$ cat src/rtl/pipeline_stall_ctrl_pkg.sv
// Shared types for the pipeline stall controller: FSM state codes, the
// per-stage control bundle and the normal-decode priority function.
package pipe_ctrl_pkg;

  localparam int CNT_W_DEFAULT = 32;

  typedef enum logic [1:0] {
    ST_RUN      = 2'd0,
    ST_MEM_WAIT = 2'd1,
    ST_ERROR    = 2'd2
  } state_e;

  typedef struct packed {
    logic pc_we;
    logic ifid_we;
    logic ifid_flush;
    logic idex_bubble;
    logic back_we;
  } ctrl_t;

  localparam ctrl_t CTRL_FREEZE = '0;

  // Load-use wins over a taken branch: the branch operands are not valid yet,
  // so the branch is re-evaluated once the bubble has gone through.
  function automatic ctrl_t normal_decode(input logic lu, input logic branch);
    ctrl_t c;
    c = '{pc_we: 1'b1, ifid_we: 1'b1, ifid_flush: 1'b0, idex_bubble: 1'b0, back_we: 1'b1};
    if (lu) begin
      c.pc_we       = 1'b0;
      c.ifid_we     = 1'b0;
      c.idex_bubble = 1'b1;
    end else if (branch) begin
      c.ifid_flush = 1'b1;
    end
    return c;
  endfunction

endpackage

$ cat src/rtl/pipeline_stall_ctrl_if.sv
// Hazard/memory request inputs and per-stage pipeline controls of the stall
// controller; the slave modport is the controller, master is its environment.
interface pipeline_stall_ctrl_if
  import pipe_ctrl_pkg::*;
#(
  parameter int CNT_W = CNT_W_DEFAULT
);
  logic             hz_stall_i;
  logic             hz_pcwrite_i;
  logic             hz_noop_i;
  logic             branch_taken_i;
  logic             mem_req_i;
  logic             mem_ready_i;
  logic             pc_we_o;
  logic             ifid_we_o;
  logic             ifid_flush_o;
  logic             idex_bubble_o;
  logic             back_we_o;
  logic [CNT_W-1:0] stall_cnt_o;
  logic [CNT_W-1:0] flush_cnt_o;
  logic             err_o;

  modport master (
    output hz_stall_i, hz_pcwrite_i, hz_noop_i, branch_taken_i, mem_req_i, mem_ready_i,
    input  pc_we_o, ifid_we_o, ifid_flush_o, idex_bubble_o, back_we_o,
    input  stall_cnt_o, flush_cnt_o, err_o
  );

  modport slave (
    input  hz_stall_i, hz_pcwrite_i, hz_noop_i, branch_taken_i, mem_req_i, mem_ready_i,
    output pc_we_o, ifid_we_o, ifid_flush_o, idex_bubble_o, back_we_o,
    output stall_cnt_o, flush_cnt_o, err_o
  );

endinterface

$ cat src/rtl/pipeline_stall_ctrl_sat_counter.sv
// Saturating up-counter: holds at all-ones instead of wrapping.
module sat_counter #(
  parameter int W = 32
) (
  input  logic         clk_i,
  input  logic         rst_i,
  input  logic         inc_i,
  output logic [W-1:0] cnt_o
);

  logic [W-1:0] cnt_reg;

  always_ff @(posedge clk_i or negedge rst_i) begin
    if (!rst_i) begin
      cnt_reg <= '0;
    end else if (inc_i && (cnt_reg != '1)) begin
      cnt_reg <= cnt_reg + 1'b1;
    end
  end

  assign cnt_o = cnt_reg;

endmodule

$ cat src/rtl/pipeline_stall_ctrl.sv
// Load-use / memory-wait stall controller for a 5-stage pipeline, with
// stall/flush performance counters and a memory-wait timeout watchdog.
module pipeline_stall_ctrl
  import pipe_ctrl_pkg::*;
#(
  parameter int MEM_TIMEOUT = 256,
  parameter int CNT_W       = CNT_W_DEFAULT
) (
  input logic                  clk_i,
  input logic                  rst_i,
  pipeline_stall_ctrl_if.slave bus
);

  localparam int                WAIT_W    = $clog2(MEM_TIMEOUT);
  localparam logic [WAIT_W-1:0] WAIT_LAST = WAIT_W'(MEM_TIMEOUT - 1);

  state_e            state_reg, state_next;
  logic [WAIT_W-1:0] wait_reg, wait_next;
  ctrl_t             ctrl_norm, ctrl_next, ctrl_out;
  logic              lu;
  logic              stall_next;
  logic [1:0]        cnt_inc;
  logic [CNT_W-1:0]  cnt_val [2];

  // Any malformed combination of the three detector lines is a full stall.
  assign lu        = bus.hz_stall_i | bus.hz_noop_i | ~bus.hz_pcwrite_i;
  assign ctrl_norm = normal_decode(lu, bus.branch_taken_i);

  always_ff @(posedge clk_i or negedge rst_i) begin
    if (!rst_i) begin
      state_reg <= ST_RUN;
      wait_reg  <= '0;
    end else begin
      state_reg <= state_next;
      wait_reg  <= wait_next;
    end
  end

  always_comb begin
    state_next = state_reg;
    wait_next  = wait_reg;
    ctrl_next  = CTRL_FREEZE;
    stall_next = 1'b0;
    case (state_reg)
      ST_RUN: begin
        if (bus.mem_req_i && !bus.mem_ready_i) begin
          stall_next = 1'b1;
          state_next = ST_MEM_WAIT;
          wait_next  = WAIT_W'(1);
        end else begin
          ctrl_next  = ctrl_norm;
          stall_next = lu;
        end
      end
      // The MEM stage is frozen here, so mem_req_i carries no new information.
      ST_MEM_WAIT: begin
        if (bus.mem_ready_i) begin
          ctrl_next  = ctrl_norm;
          stall_next = lu;
          state_next = ST_RUN;
          wait_next  = '0;
        end else if (wait_reg == WAIT_LAST) begin
          stall_next = 1'b1;
          state_next = ST_ERROR;
        end else begin
          stall_next = 1'b1;
          wait_next  = wait_reg + 1'b1;
        end
      end
      ST_ERROR: begin
        ctrl_next = CTRL_FREEZE;
      end
      default: begin
        state_next = ST_RUN;
        wait_next  = '0;
      end
    endcase
  end

  // Outputs go to freeze the moment reset asserts, without waiting for an edge.
  assign ctrl_out   = rst_i ? ctrl_next : CTRL_FREEZE;
  assign cnt_inc[0] = rst_i & stall_next;
  assign cnt_inc[1] = ctrl_out.ifid_flush;

  generate
    for (genvar gi = 0; gi < 2; gi++) begin : g_cnt
      sat_counter #(.W(CNT_W)) u_cnt (
        .clk_i (clk_i),
        .rst_i (rst_i),
        .inc_i (cnt_inc[gi]),
        .cnt_o (cnt_val[gi])
      );
    end
  endgenerate

  assign bus.pc_we_o       = ctrl_out.pc_we;
  assign bus.ifid_we_o     = ctrl_out.ifid_we;
  assign bus.ifid_flush_o  = ctrl_out.ifid_flush;
  assign bus.idex_bubble_o = ctrl_out.idex_bubble;
  assign bus.back_we_o     = ctrl_out.back_we;
  assign bus.stall_cnt_o   = cnt_val[0];
  assign bus.flush_cnt_o   = cnt_val[1];
  assign bus.err_o         = (state_reg == ST_ERROR);

endmodule
$ cat src/flat_wrapper.sv
// flat-port wrapper written by rule: the top's interface ports become plain ports
module pipeline_stall_ctrl_flat import pipe_ctrl_pkg::*;
#(
  parameter int MEM_TIMEOUT = 256,
  parameter int CNT_W       = CNT_W_DEFAULT
)
  (clk_i, rst_i, bus_hz_stall_i, bus_hz_pcwrite_i, bus_hz_noop_i, bus_branch_taken_i, bus_mem_req_i, bus_mem_ready_i, bus_pc_we_o, bus_ifid_we_o, bus_ifid_flush_o, bus_idex_bubble_o, bus_back_we_o, bus_stall_cnt_o, bus_flush_cnt_o, bus_err_o);
  pipeline_stall_ctrl_if #(.CNT_W(CNT_W)) bus_i ();
  input logic clk_i;
  input logic rst_i;
  input wire logic [$bits(bus_i.hz_stall_i)-1:0] bus_hz_stall_i;
  input wire logic [$bits(bus_i.hz_pcwrite_i)-1:0] bus_hz_pcwrite_i;
  input wire logic [$bits(bus_i.hz_noop_i)-1:0] bus_hz_noop_i;
  input wire logic [$bits(bus_i.branch_taken_i)-1:0] bus_branch_taken_i;
  input wire logic [$bits(bus_i.mem_req_i)-1:0] bus_mem_req_i;
  input wire logic [$bits(bus_i.mem_ready_i)-1:0] bus_mem_ready_i;
  output wire logic [$bits(bus_i.pc_we_o)-1:0] bus_pc_we_o;
  output wire logic [$bits(bus_i.ifid_we_o)-1:0] bus_ifid_we_o;
  output wire logic [$bits(bus_i.ifid_flush_o)-1:0] bus_ifid_flush_o;
  output wire logic [$bits(bus_i.idex_bubble_o)-1:0] bus_idex_bubble_o;
  output wire logic [$bits(bus_i.back_we_o)-1:0] bus_back_we_o;
  output wire logic [$bits(bus_i.stall_cnt_o)-1:0] bus_stall_cnt_o;
  output wire logic [$bits(bus_i.flush_cnt_o)-1:0] bus_flush_cnt_o;
  output wire logic [$bits(bus_i.err_o)-1:0] bus_err_o;
  assign bus_i.hz_stall_i = bus_hz_stall_i;
  assign bus_i.hz_pcwrite_i = bus_hz_pcwrite_i;
  assign bus_i.hz_noop_i = bus_hz_noop_i;
  assign bus_i.branch_taken_i = bus_branch_taken_i;
  assign bus_i.mem_req_i = bus_mem_req_i;
  assign bus_i.mem_ready_i = bus_mem_ready_i;
  assign bus_pc_we_o = bus_i.pc_we_o;
  assign bus_ifid_we_o = bus_i.ifid_we_o;
  assign bus_ifid_flush_o = bus_i.ifid_flush_o;
  assign bus_idex_bubble_o = bus_i.idex_bubble_o;
  assign bus_back_we_o = bus_i.back_we_o;
  assign bus_stall_cnt_o = bus_i.stall_cnt_o;
  assign bus_flush_cnt_o = bus_i.flush_cnt_o;
  assign bus_err_o = bus_i.err_o;
  pipeline_stall_ctrl #(.MEM_TIMEOUT(MEM_TIMEOUT), .CNT_W(CNT_W)) u_core (.clk_i(clk_i), .rst_i(rst_i), .bus(bus_i));
endmodule
$ cat config.mk
export PLATFORM = ihp-sg13g2
export DESIGN_NAME = pipeline_stall_ctrl_flat
export DESIGN_NICKNAME = d
export VERILOG_FILES = /design/src/rtl/pipeline_stall_ctrl_pkg.sv /design/src/rtl/pipeline_stall_ctrl_if.sv /design/src/rtl/pipeline_stall_ctrl_sat_counter.sv /design/src/rtl/pipeline_stall_ctrl.sv /design/src/flat_wrapper.sv
export SDC_FILE = /design/constraint.sdc
export NUM_CORES = 1
export LEC_CHECK = 0
export BUFFER_PORTS_ARGS = -buffer_cell sg13g2_buf_2
export CORE_MARGIN = 20
export CORE_UTILIZATION = 40
export CTS_CLUSTER_DIAMETER = 150
export DETAILED_ROUTE_END_ITERATION = 7
export PLACE_DENSITY_LB_ADDON = 0.3
export SLEW_MARGIN = 15
export SYNTH_ARGS = -nofsm -noshare
export SYNTH_HDL_FRONTEND = slang
export SYNTH_SLANG_ARGS = --single-unit
$ cat constraint.sdc
create_clock -name clk_i -period 3.9 [get_ports clk_i]
set_input_delay 1.17 -clock clk_i [delete_from_list [all_inputs] [get_ports clk_i]]
set_output_delay 1.17 -clock clk_i [all_outputs]
set_load 0.02 [all_outputs]
* Word level (Yosys, flattened, before mapping)
Index checks and enable logic that the tools add are counted.
Operators by class: add/sub/neg operators 3, eq/ne operators 8, multiplexer cells 19, bitwise logic cells 5, reduce and logical (&&, ||, !) cells 7
Operator list (count):
- $add 32x1->32 const B | 2
- $ne 32x32->1 const B | 2
- $mux 8 | 3
- $pmux 8 s3 | 1
- $mux 5 | 3
- $pmux 5 s2 | 1
- $add 8x1->8 const B | 1
- $eq 8x8->1 const B | 1
- $mux 2 | 4
- $pmux 2 s3 | 1
- $reduce_and 3->1 | 2
- $mux 1 | 5
- $logic_and 1x1->1 | 3
- $ne 3x2->1 const B | 1
- $ne 3x3->1 const B | 1
- $eq 2x1->1 const B | 1
- $eq 2x2->1 const B | 1
- $logic_not 2->1 | 1
- $ne 2x1->1 const B | 1
- $not 1->1 | 2
- $or 1x1->1 | 2
- $pmux 1 s2 | 1
- $and 1x1->1 | 1
- $logic_not 1->1 | 1
Word-level totals: flip-flop bits (word level) 74, input bits 8, output and inout bits 70, logic and storage cells 46

* Depth between registers and ports, before layout
Gate-level depths: netlist of the first run.
word-level depth 7, depth in mapped cells 8

* Cells and area by module
A second synthesis of the first run with hierarchy kept.
Unflattened totals: cell total of the unflattened synthesis 378, area total of the unflattened synthesis 6678.6 µm²
Modules (own cells, without submodules):
- sat_counter | instances 2, cells each 150, area each 2794.1 µm², sequential area each 1567.6 µm²
- pipeline_stall_ctrl | instances 1, cells each 78, area each 1090.3 µm², sequential area each 489.9 µm²

* Worst setup path before layout of the first run
Ideal clock, no wire load.
kind input -> output, from input bus_mem_req_i, to output bus_pc_we_o, data arrival time 1.833 ns, required time 2.730 ns, path slack 0.897 ns, cell stages on the path 4, cells stage by stage or2_1 -> and2_1 -> nor3_1 -> buf_1
On the way: longest elaborated chain between the ends 4
RTL lines:
- start: declaration | line flat_wrapper.sv:15 | input wire logic [$bits(bus_i.mem_req_i)-1:0] bus_mem_req_i;
- $logic_and 1x1->1 | line pipeline_stall_ctrl.sv:46 | if (bus.mem_req_i && !bus.mem_ready_i) begin
- $mux 5 | line pipeline_stall_ctrl.sv:46
- $pmux 5 s2 | line pipeline_stall_ctrl.sv:44 | case (state_reg)
- $mux 5 | line pipeline_stall_ctrl.sv:81 | assign ctrl_out = rst_i ? ctrl_next : CTRL_FREEZE;
- end: declaration | line flat_wrapper.sv:17 | output wire logic [$bits(bus_i.pc_we_o)-1:0] bus_pc_we_o;
Every way passes these cells.

* Worst setup path in the final report of the first run
from input rst_i, to output bus_ifid_flush_o
On the way: longest elaborated chain between the ends 1
RTL lines:
- start: declaration | line flat_wrapper.sv:10 | input logic rst_i;
- $mux 5 | line pipeline_stall_ctrl.sv:81
- end: declaration | line flat_wrapper.sv:19 | output wire logic [$bits(bus_i.ifid_flush_o)-1:0] bus_ifid_flush_o;
Every way passes these cells.

==> results of run 1 <==
cell type report:
cell class	count	area share, %
flip-flops and latches	74	47.64
multi-input cells	251	35.43
repair buffers	90	10.42
clock buffers	17	5.150
inverters	13	0.9299
clock inverters	6	0.4292
placed cells by master, fill, tap and decap left out, types with 2 or more instances in the layout:
master	count
and3_1	6
nand2b_1	4
nor2_1	28
nor4_2	3
and2_1	9
buf_1	13
buf_2	77
nand3_1	32
xor2_1	9
or4_1	2
dfrbpq_1	74
o21ai_1	4
a21oi_2	2
a21oi_1	17
nor4_1	5
nor2b_1	6
xnor2_1	43
nor3_1	8
buf_8	16
mux2_1	5
nand2_1	31
or2_1	5
nand4_1	18
nor3_2	2
and4_1	10
inv_1	19
layer usage:
| layer | track usage (%) | vias to the layer above | share of wire [%] |
|---|---|---|---|
| Metal2 | 13.14 | 1225 | 50 |
| Metal3 | 9.793 | 16 | 48 |
| Metal5 | 0 | - | 0 |
| Metal1 | - | 1467 | - |
| Metal4 | 0 | 0 | 1.2 |
cells by family (layout without fill, tap and decap cells):
family | after synthesis | after routing | synth area share (%)
XOR/XNOR | 52 | 52 | 11.68
AO/OA/AOI/OAI | 23 | 23 | 3.398
multiplexers | 5 | 5 | 1.404
flip-flops | 74 | 74 | 56.11
buffers and inverters | 20 | 126 | 2.162
AND/OR/NAND/NOR | 171 | 171 | 25.25
power groups by stage:
stage	sequential [mW]	clock, mW	combinational, mW
2_1_floorplan	1.17	0	0.0525
3_3_place_gp	1.15	0	0.146
3_5_place_dp	1.16	0	0.147
4_1_cts	1.15	0.526	0.148
5_1_grt	1.15	0.557	0.158
6_report	1.14	0.512	0.143
how the worst max path moves through the flow:
stage / startpoint / end / slack, ns / cells after the start
floorplan: bus_mem_req_i / bus_pc_we_o / 0.90 / 4
global placement: rst_i / bus_ifid_flush_o / 0.81 / 6
detailed placement: rst_i / bus_ifid_flush_o / 0.80 / 6
CTS: rst_i / bus_ifid_flush_o / 0.79 / 6
global route: rst_i / bus_ifid_flush_o / 0.68 / 6
finish: rst_i / bus_ifid_flush_o / 0.80 / 6
metrics by stage:
step	utilization, %	area, µm²	total power, mW	hold slack, ns
finish	49.64	7610	1.799	0.2896
global route	49.64	7610	1.865	0.3094
CTS	49.64	7610	1.820	0.2923
detailed placement	46.88	7185	1.303	0.2830
global placement	46.88	7185	1.299	0.2793
floorplan	-	6461	1.224	0.2682
==> metrics, run 1 <==
Clock Sinks between 70 and 80; R2R cell count 7; RSZ-0062 raised after global routing false; CP top delay family buffers and inverters; Iteration-0 DRC Markers 96; routability congestion estimate 0.5409; failing checks max-fanout violations; worst path required time ~2.7 ns; run status finished, violations left; share of the synthesized area in the top cell type a little under three fifths; pins over their fanout limit 1; final wirelength roughly 11000 µm; pre-CTS setup slack roughly 0.80 ns; global-route usage over all layers about 5.6%; Reg-to-Reg Start u_core.g_cnt[1].u_cnt.cnt_o[3]; CTS Hold Bufs 0; number of global-route vias before repair around 2800; share of power burned in registers a little under two thirds; post-CTS setup buffer count 0; first-pass GRT wire length ~18000 µm; TritonCTS buffer count 17; Final Skew 0.009923 ns; Setup TNS Final 0 ns; DIE HEIGHT ~170 µm; NetSw ~330 µW; post-cts sizing count 0; top_reg_cell synth dfrbpq_1; largest net degree at the start of global routing 17; max frequency between 300 and 400 MHz; post-DP HPWL 8909 µm; top cell type by total area after synthesis dfrbpq_1; DRT Pass-1 Iters 4; R2R setup slack between 2 and 2.5 ns; Post-Layout Cell Count 451; total grt overflow 0; antenna violations before repair 0; Post-DRT Antenna Nets 0; count leader, synth dfrbpq_1; Hold Path Class reg -> reg; clock root cell buf_4; cell count after synthesis between 300 and 400; flops & latches, synth 74; clock latency on the worst-skew pair between 0.3 and 0.4 ns; Worst path max stage delay approximately 0.14 ns; IO Pins 78; Slew HR between 80% and 90%; end of the worst hold path u_core.g_cnt[0].u_cnt.cnt_o[29]; P_leak between 500 and 600 nW; hold path depth 1; Hold Violations, Final 0; Layout area overhead 17.78%; slowest stage cell, crit path a21oi_2; Final period util about 80%; # setup viols final 0; wire length on Metal2 between 5000 and 6000 µm; H-tree depth 4; Die ar. around 0.028 mm²; Worst Slack Setup Final between 0.7 and 0.8 ns; min cycle time layout 3.100 ns; drt wl/cell ~25 µm; CP Data Arrival Time 1.93 ns; Metal4 wire len 138 µm; Int Power roughly 1.5 mW; critical path type in -> out; CP dominant cell by count buf_2; Bufs and invs on worst path 3; Core Region around 0.015 mm²; Distinct cells, synth 28; clock share of power ~28%; # DRC 0; Clock Path Buffers 2; Syn Std Cell Area between 0.006 and 0.007 mm²; initial core utilization a little over two fifths; min-delay src u_core.g_cnt[0].u_cnt.cnt_o[29]; worst-path fanout max 6; Syn Area/Cell approximately 19 µm²; Metal3 wire len approximately 5500 µm; max-cap violation count 0; max-slew violations 0; final antenna diode count 0; Worst-path clk slew about 0.030 ns; post-DR vias/cell 6.004; num tapcells 0; PD cells 236.4 mW/mm²; register area share after synthesis a little under three fifths; syn_nets around 350; Worst Tran Pin Value 0.3845 ns; sw frac a little under a fifth; Vias approximately 2700; critical-path cell list buf_2, nand2b_1, a21oi_2, nand2_1, inv_1, buf_2; Worst setup EP type output pin; layout cell share with drive strength beyond 1 22.62%; placed cells between 400 and 500; max FFs per register 64; fill cell count between 800 and 900; multi-input logic area roughly 0.0027 mm²; register area around 0.0036 mm²; synth cell count leaders dfrbpq_1 (74), xnor2_1 (43), nand3_1 (32); row count 32; Max IR drop VDD roughly 3900 µV; leading post-synthesis cells by cell area dfrbpq_1 (56%), xnor2_1 (9.7%), nand3_1 (4.5%); combinational share of power around 8%; r2r endpoint u_core.g_cnt[1].u_cnt.cnt_o[7]; startpoint types primary input; Chip Width ~170 µm; Final Net Count approximately 460; Synth Warn # 1; IO Port Bufs 77; CTS tree built
Note: power is estimated with default switching activity, not from simulation.
==> run 2, diff against run 1 <==
--- a/config.mk
+++ b/config.mk
@@ -5,6 +5,7 @@
 export SDC_FILE = /design/constraint.sdc
 export NUM_CORES = 1
 export LEC_CHECK = 0
+export ABC_AREA = 1
 export BUFFER_PORTS_ARGS = -buffer_cell sg13g2_buf_2
 export CORE_MARGIN = 20
 export CORE_UTILIZATION = 40
==> constraint.sdc (replaced) <==
create_clock -name clk_i -period 3.02 [get_ports clk_i]
set_input_delay 0.906 -clock clk_i [delete_from_list [all_inputs] [get_ports clk_i]]
set_output_delay 0.906 -clock clk_i [all_outputs]
set_load 0.02 [all_outputs]
==> run 2 against run 1 <==
The flow still finishes with violations (max-fanout violations). Critical endpoint unchanged. Sequential power grew 28%. Routed wire length up 18%. Clock power increased by 31%. Design area rose by 14%. Clock skew is 0.0041 ns lower. Worst setup slack lost 0.49 ns. Register-to-register slack worse by 1.9 ns. Die area increased by 12%. Flip-flop and latch count stayed put. Via count grew 25%.
==> metrics, run 2 <==
CP dominant cell by count inv_1; Setup TNS Final 0 ns; final antenna diode count 0; Clock Sinks between 70 and 80; Chip Width roughly 180 µm; worst path required time between 2 and 2.5 ns; Synth Warn # 1; critical path type in -> out; CTS Hold Bufs 0; WHS 0.2879 ns; synth cell count leaders nand2_1 (137), dfrbpq_1 (74), inv_1 (62); Syn Area/Cell between 10 and 15 µm²; Worst setup EP type output pin; H-tree depth 4; Post-DRT Antenna Nets 0; Iteration-0 DRC Markers 129; failing checks max-fanout violations; CP Data Arrival Time 1.80 ns; run status finished, violations left; post-DR vias/cell 5.404; PD cells 282.3 mW/mm²; register area share after synthesis about half; RSZ-0062 raised after global routing false; pre-CTS setup slack around 0.23 ns; routability congestion estimate between 0.5 and 0.6; layout cell share with drive strength beyond 1 between 20 and 25%; startpoint types primary input; global-route usage over all layers just over 6%; Power Total roughly 2.4 mW; Worst path max stage delay approximately 0.21 ns; # DRC 0; Vias around 3400; min cycle time layout 2.707 ns; Final Skew around 0.0058 ns; pins over their fanout limit 1; Die ar. about 0.031 mm²; CTS tree built; antenna violations before repair 0; initial core utilization a little over 40%; # setup viols final 0; drt wl/cell 21.48 µm; Worst Slack Setup Final between 0.3 and 0.4 ns; clock root cell buf_4; DRT Pass-1 Iters 4; Clock Path Buffers 2; share of the synthesized area in the top cell type between 40% and 50%; Final period util about nine tenths; final wirelength approximately 13000 µm; top_reg_cell synth dfrbpq_1; IO Pins between 70 and 80; post-DP HPWL between 10000 and 15000 µm; Slew HR 87.21%; max FFs per register 64; Syn Std Cell Area around 0.0075 mm²; Final Net Count between 600 and 700; worst-path fanout max 6; critical-path cell list buf_2, inv_1, nor2_1, inv_1, nand2_1, a21oi_1, inv_1, nor2_1, and2_1, buf_2; most frequent cells in the layout nand2_1 (137), buf_2 (80), dfrbpq_1 (74); TritonCTS buffer count 17; post-CTS setup buffer count 0; DIE HEIGHT 176.9 µm; max-cap violation count 0; Hold Violations, Final 0; first-pass GRT wire length roughly 22000 µm; count leader, synth nand2_1; IO Port Bufs a little under 80; commonest non-fill, non-tap cell in the layout nand2_1; Max IR drop VDD about 2200 µV; clock latency on the worst-skew pair 0.33 ns; Distinct cells, synth 30; max frequency about 370 MHz; largest net degree at the start of global routing 17; P_leak 626.2 nW; post-cts sizing count 0; flops & latches, synth 74; top cell type by total area after synthesis dfrbpq_1; leading post-synthesis cells by cell area dfrbpq_1 (48%), nand2_1 (13%), xnor2_1 (6.2%); syn_nets just over 500; Worst-path clk slew around 0.030 ns; Layout area overhead 15.59%; total grt overflow 0; Worst Tran Pin Value 0.3208 ns; slowest stage cell, crit path and2_1; Core Region roughly 0.018 mm²; Hold Path Class reg -> reg; number of global-route vias before repair between 3000 and 4000; num tapcells 0; max-slew violations 0; cell count after synthesis between 500 and 600; row count 35
## run 2: final cells by class
type                       count  area (µm²)
fill                        1077        9370
multi-input combinational    350        3242
clock buffer                  17       391.9
timing repair buffer         114        1029
clock inverter                 6       32.66
sequential                    74        3625
inverter                      63       344.7
## run 2: cells by family (layout without fill, tap and decap cells)
logic type / count (synthesis) / after routing / synth area share (%)
xor gates and xnor gates: 41 / 41 / 7.938
muxes: 1 / 1 / 0.2420
DFF: 74 / 74 / 48.35
AOI/OAI and AO/OA: 58 / 58 / 7.236
and+or+nand+nor: 250 / 250 / 27.83
buffers and inverters: 79 / 200 / 8.398
## run 2: where the power goes
| part | switching (mW) | internal [mW] | total, mW |
|---|---|---|---|
| Combinational | 0.187 | 0.124 | 0.312 |
| Clock | 0.266 | 0.405 | 0.671 |
| Sequential | 0.0453 | 1.42 | 1.46 |
| Total | 0.498 | 1.95 | 2.45 |
## run 2: through the flow
stage / utilization (%) / cell area (µm²) / cells
after floorplan: - / 7497 / 503
after global placement: 45.49 / 8205 / 597
after detailed placement: 45.49 / 8205 / 597
after CTS: 47.85 / 8629 / 620
after global routing: 48.05 / 8666 / 624
final: 48.05 / 8666 / 624
## run 2: critical path, delay by kind of cell
| kind | cells | cell delay, ns |
|---|---|---|
| AND/OR/NAND/NOR | 4 | 0.46 |
| AO/OA/AOI/OAI | 1 | 0.10 |
| buffers and inverters | 5 | 0.33 |
## run 2: final timing paths
kind / from / end / slack (ns) / depth (start not counted)
min in group asynchronous: rst_i / u_core.g_cnt[0].u_cnt.cnt_o[13] / 0.79 / 1
max in group asynchronous: rst_i / u_core.wait_reg[3] / 1.43 / 4
worst min register to register: u_core.wait_reg[4] / u_core.wait_reg[4] / 0.29 / 2
worst max register to register: u_core.g_cnt[1].u_cnt.cnt_o[0] / u_core.g_cnt[1].u_cnt.cnt_o[1] / 0.36 / 19
worst min-delay path: u_core.wait_reg[4] / u_core.wait_reg[4] / 0.29 / 2
worst max-delay path: bus_mem_req_i / bus_ifid_flush_o / 0.31 / 10
## run 2: layer usage
layer | track usage (%) | up-vias | routed length [µm] | share of wire [%]
Metal5 | 0 | - | 0 | 0
Metal1 | - | 1876 | - | -
Metal2 | 14.26 | 1470 | 6969 | 52
Metal3 | 10.35 | 26 | 6344 | 47
Metal4 | 0 | 0 | 92 | 0.69
==> run 3, diff against run 2 <==
--- a/config.mk
+++ b/config.mk
@@ -5,7 +5,7 @@
 export SDC_FILE = /design/constraint.sdc
 export NUM_CORES = 1
 export LEC_CHECK = 0
-export ABC_AREA = 1
+export ABC_AREA = 0
 export BUFFER_PORTS_ARGS = -buffer_cell sg13g2_buf_2
 export CORE_MARGIN = 20
 export CORE_UTILIZATION = 40
==> run 3 against run 2 <==
The flow still finishes with violations (max-fanout violations). Global-route usage decreased by 0.38 points. First-iteration DRC count decreased by 50%. Fmax increased by 7.2%. Hold slack improved by 0.0065 ns. Critical endpoint unchanged. Largest power group unchanged.
==> metrics, run 3 (synthesis results as in run 1) <==
max-slew violations 0; Max IR drop VDD ~5000 µV; commonest non-fill, non-tap cell in the layout buf_2; Core Region between 0.015 and 0.02 mm²; DIE HEIGHT approximately 170 µm; Post-DRT Antenna Nets 0; R2R cell count 7; startpoint types primary input; min cycle time layout about 2.5 ns; Worst-path clk slew approximately 0.03 ns; Die ar. about 0.028 mm²; post-CTS setup buffer count 0; Worst Tran Pin Value approximately 0.4 ns; critical path type in -> out; largest net degree at the start of global routing 17; Slew HR a little over four fifths; initial core utilization between 40% and 50%; share of the core filled with cells 49.64%; row count 32; DRT Pass-1 Iters 4; Chip Width 167.1 µm; total grt overflow 0; CP dominant cell by count buf_2; CP startpoint bus_mem_req_i; # DRC 0; post-DP HPWL between 8000 and 9000 µm; post-cts sizing count 0; r2r endpoint u_core.g_cnt[1].u_cnt.cnt_o[6]; Vias approximately 2700; clock latency on the worst-skew pair 0.34 ns; Clock Sinks 74; Iteration-0 DRC Markers 65; IO Port Bufs between 70 and 80; critical-path cell list buf_2, or2_1, a21oi_2, nand2_1, inv_1, buf_2; # setup viols final 0; Setup crit end bus_ifid_flush_o; max-cap violation count 0; H-tree depth 4; routability congestion estimate 0.5351; Hold Violations, Final 0; Worst path max stage delay approximately 0.13 ns; pins over their fanout limit 1; Final period util about 84%; antenna violations before repair 0; multi-input logic area 0.002696 mm²; Layout area overhead 17.78%; first-pass GRT wire length 18060 µm; fill cell count 869; IO Pins 78; Final Net Count between 400 and 500; final antenna diode count 0; register area ~0.0036 mm²; CP Data Arrival Time between 1.5 and 2 ns; clock root cell buf_4; post-DR vias/cell 5.936; CTS tree built; drt wl/cell around 25 µm; most frequent cells in the layout buf_2 (77), dfrbpq_1 (74), xnor2_1 (43); failing checks max-fanout violations; TritonCTS buffer count 17; Clock Path Buffers 2; R2R setup slack 1.28 ns; worst path required time ~2.1 ns; max FFs per register 64; Hold Path Class reg -> reg; PD cells about 300 mW/mm²; Setup TNS Final 0 ns; P_leak roughly 520 nW; final wirelength between 10000 and 15000 µm; number of global-route vias before repair between 2000 and 3000; Worst setup EP type output pin; num tapcells 0; layout cell share with drive strength beyond 1 between 20% and 30%; worst-path fanout max 6; run status finished, violations left; global-route usage over all layers under 10%; Final Skew roughly 0.017 ns; CTS Hold Bufs 0; max frequency roughly 400 MHz; Reg-to-Reg Start u_core.g_cnt[1].u_cnt.cnt_o[3]; slowest stage cell, crit path or2_1; RSZ-0062 raised after global routing false
## run 3: cell count changes in the layout (fill, tap and decap cells not counted), sizes merged, moves of 10 or more
cell / before / now
a21oi: 33 / 19
and4: 0 / 10
buf: 131 / 107
inv: 69 / 19
nand2: 152 / 32
nand3: 12 / 32
nand4: 8 / 18
nor3: 21 / 10
o21ai: 22 / 4
xnor2: 32 / 43
## run 3: routing by layer
layer   wire length [µm]  global-route usage, %  share of wire, %
Metal2              6000                  13.50                52
Metal3              5423                  9.584                47
Metal4                65                      0              0.57
Metal5                 0                      0                 0
## run 3: area by class of cell
class	count	share of cell area [%]
multi-input cells	251	35.43
flip-flops and latches	74	47.64
inverters	13	0.9299
repair buffers	90	10.42
clock buffers	17	5.150
clock inverters	6	0.4292
## run 3: power breakdown
part / internal (mW) / switching, mW
clock: 0.405 / 0.255
combinational: 0.0744 / 0.110
sequential: 1.42 / 0.0555
total: 1.90 / 0.421
## run 3: stage by stage
step                cells  hold WS [ns]  total power, mW  worst slack [ns]  cell area, µm²
detailed placement    428        0.2845            1.679            0.4859            7185
finish                451        0.2944            2.320            0.4940            7610
global route          451        0.3102            2.405            0.4129            7610
floorplan             345        0.2682            1.581            0.5450            6461
CTS                   451        0.2940            2.342            0.4824            7610
global placement      428        0.2800            1.676            0.5038            7185
## run 3: worst min path at each step
| stage | from | endpoint | slack [ns] | depth (start not counted) |
|---|---|---|---|---|
| 4_1_cts | u_core.g_cnt[1].u_cnt.cnt_o[6] | u_core.g_cnt[1].u_cnt.cnt_o[6] | 0.29 | 1 |
| 2_1_floorplan | u_core.wait_reg[7] | u_core.wait_reg[7] | 0.27 | 2 |
| 3_3_place_gp | u_core.g_cnt[1].u_cnt.cnt_o[16] | u_core.g_cnt[1].u_cnt.cnt_o[16] | 0.28 | 1 |
| 3_5_place_dp | u_core.g_cnt[1].u_cnt.cnt_o[6] | u_core.g_cnt[1].u_cnt.cnt_o[6] | 0.28 | 1 |
| 5_1_grt | u_core.g_cnt[0].u_cnt.cnt_o[7] | u_core.g_cnt[0].u_cnt.cnt_o[6] | 0.31 | 2 |
| 6_report | u_core.g_cnt[1].u_cnt.cnt_o[6] | u_core.g_cnt[1].u_cnt.cnt_o[6] | 0.29 | 1 |
## run 3: critical path, delay by kind of cell
family / cells / cell delay, ns
AOI/OAI and AO/OA: 1 / 0.13
and+or+nand+nor: 2 / 0.25
buffers and inverters: 3 / 0.33
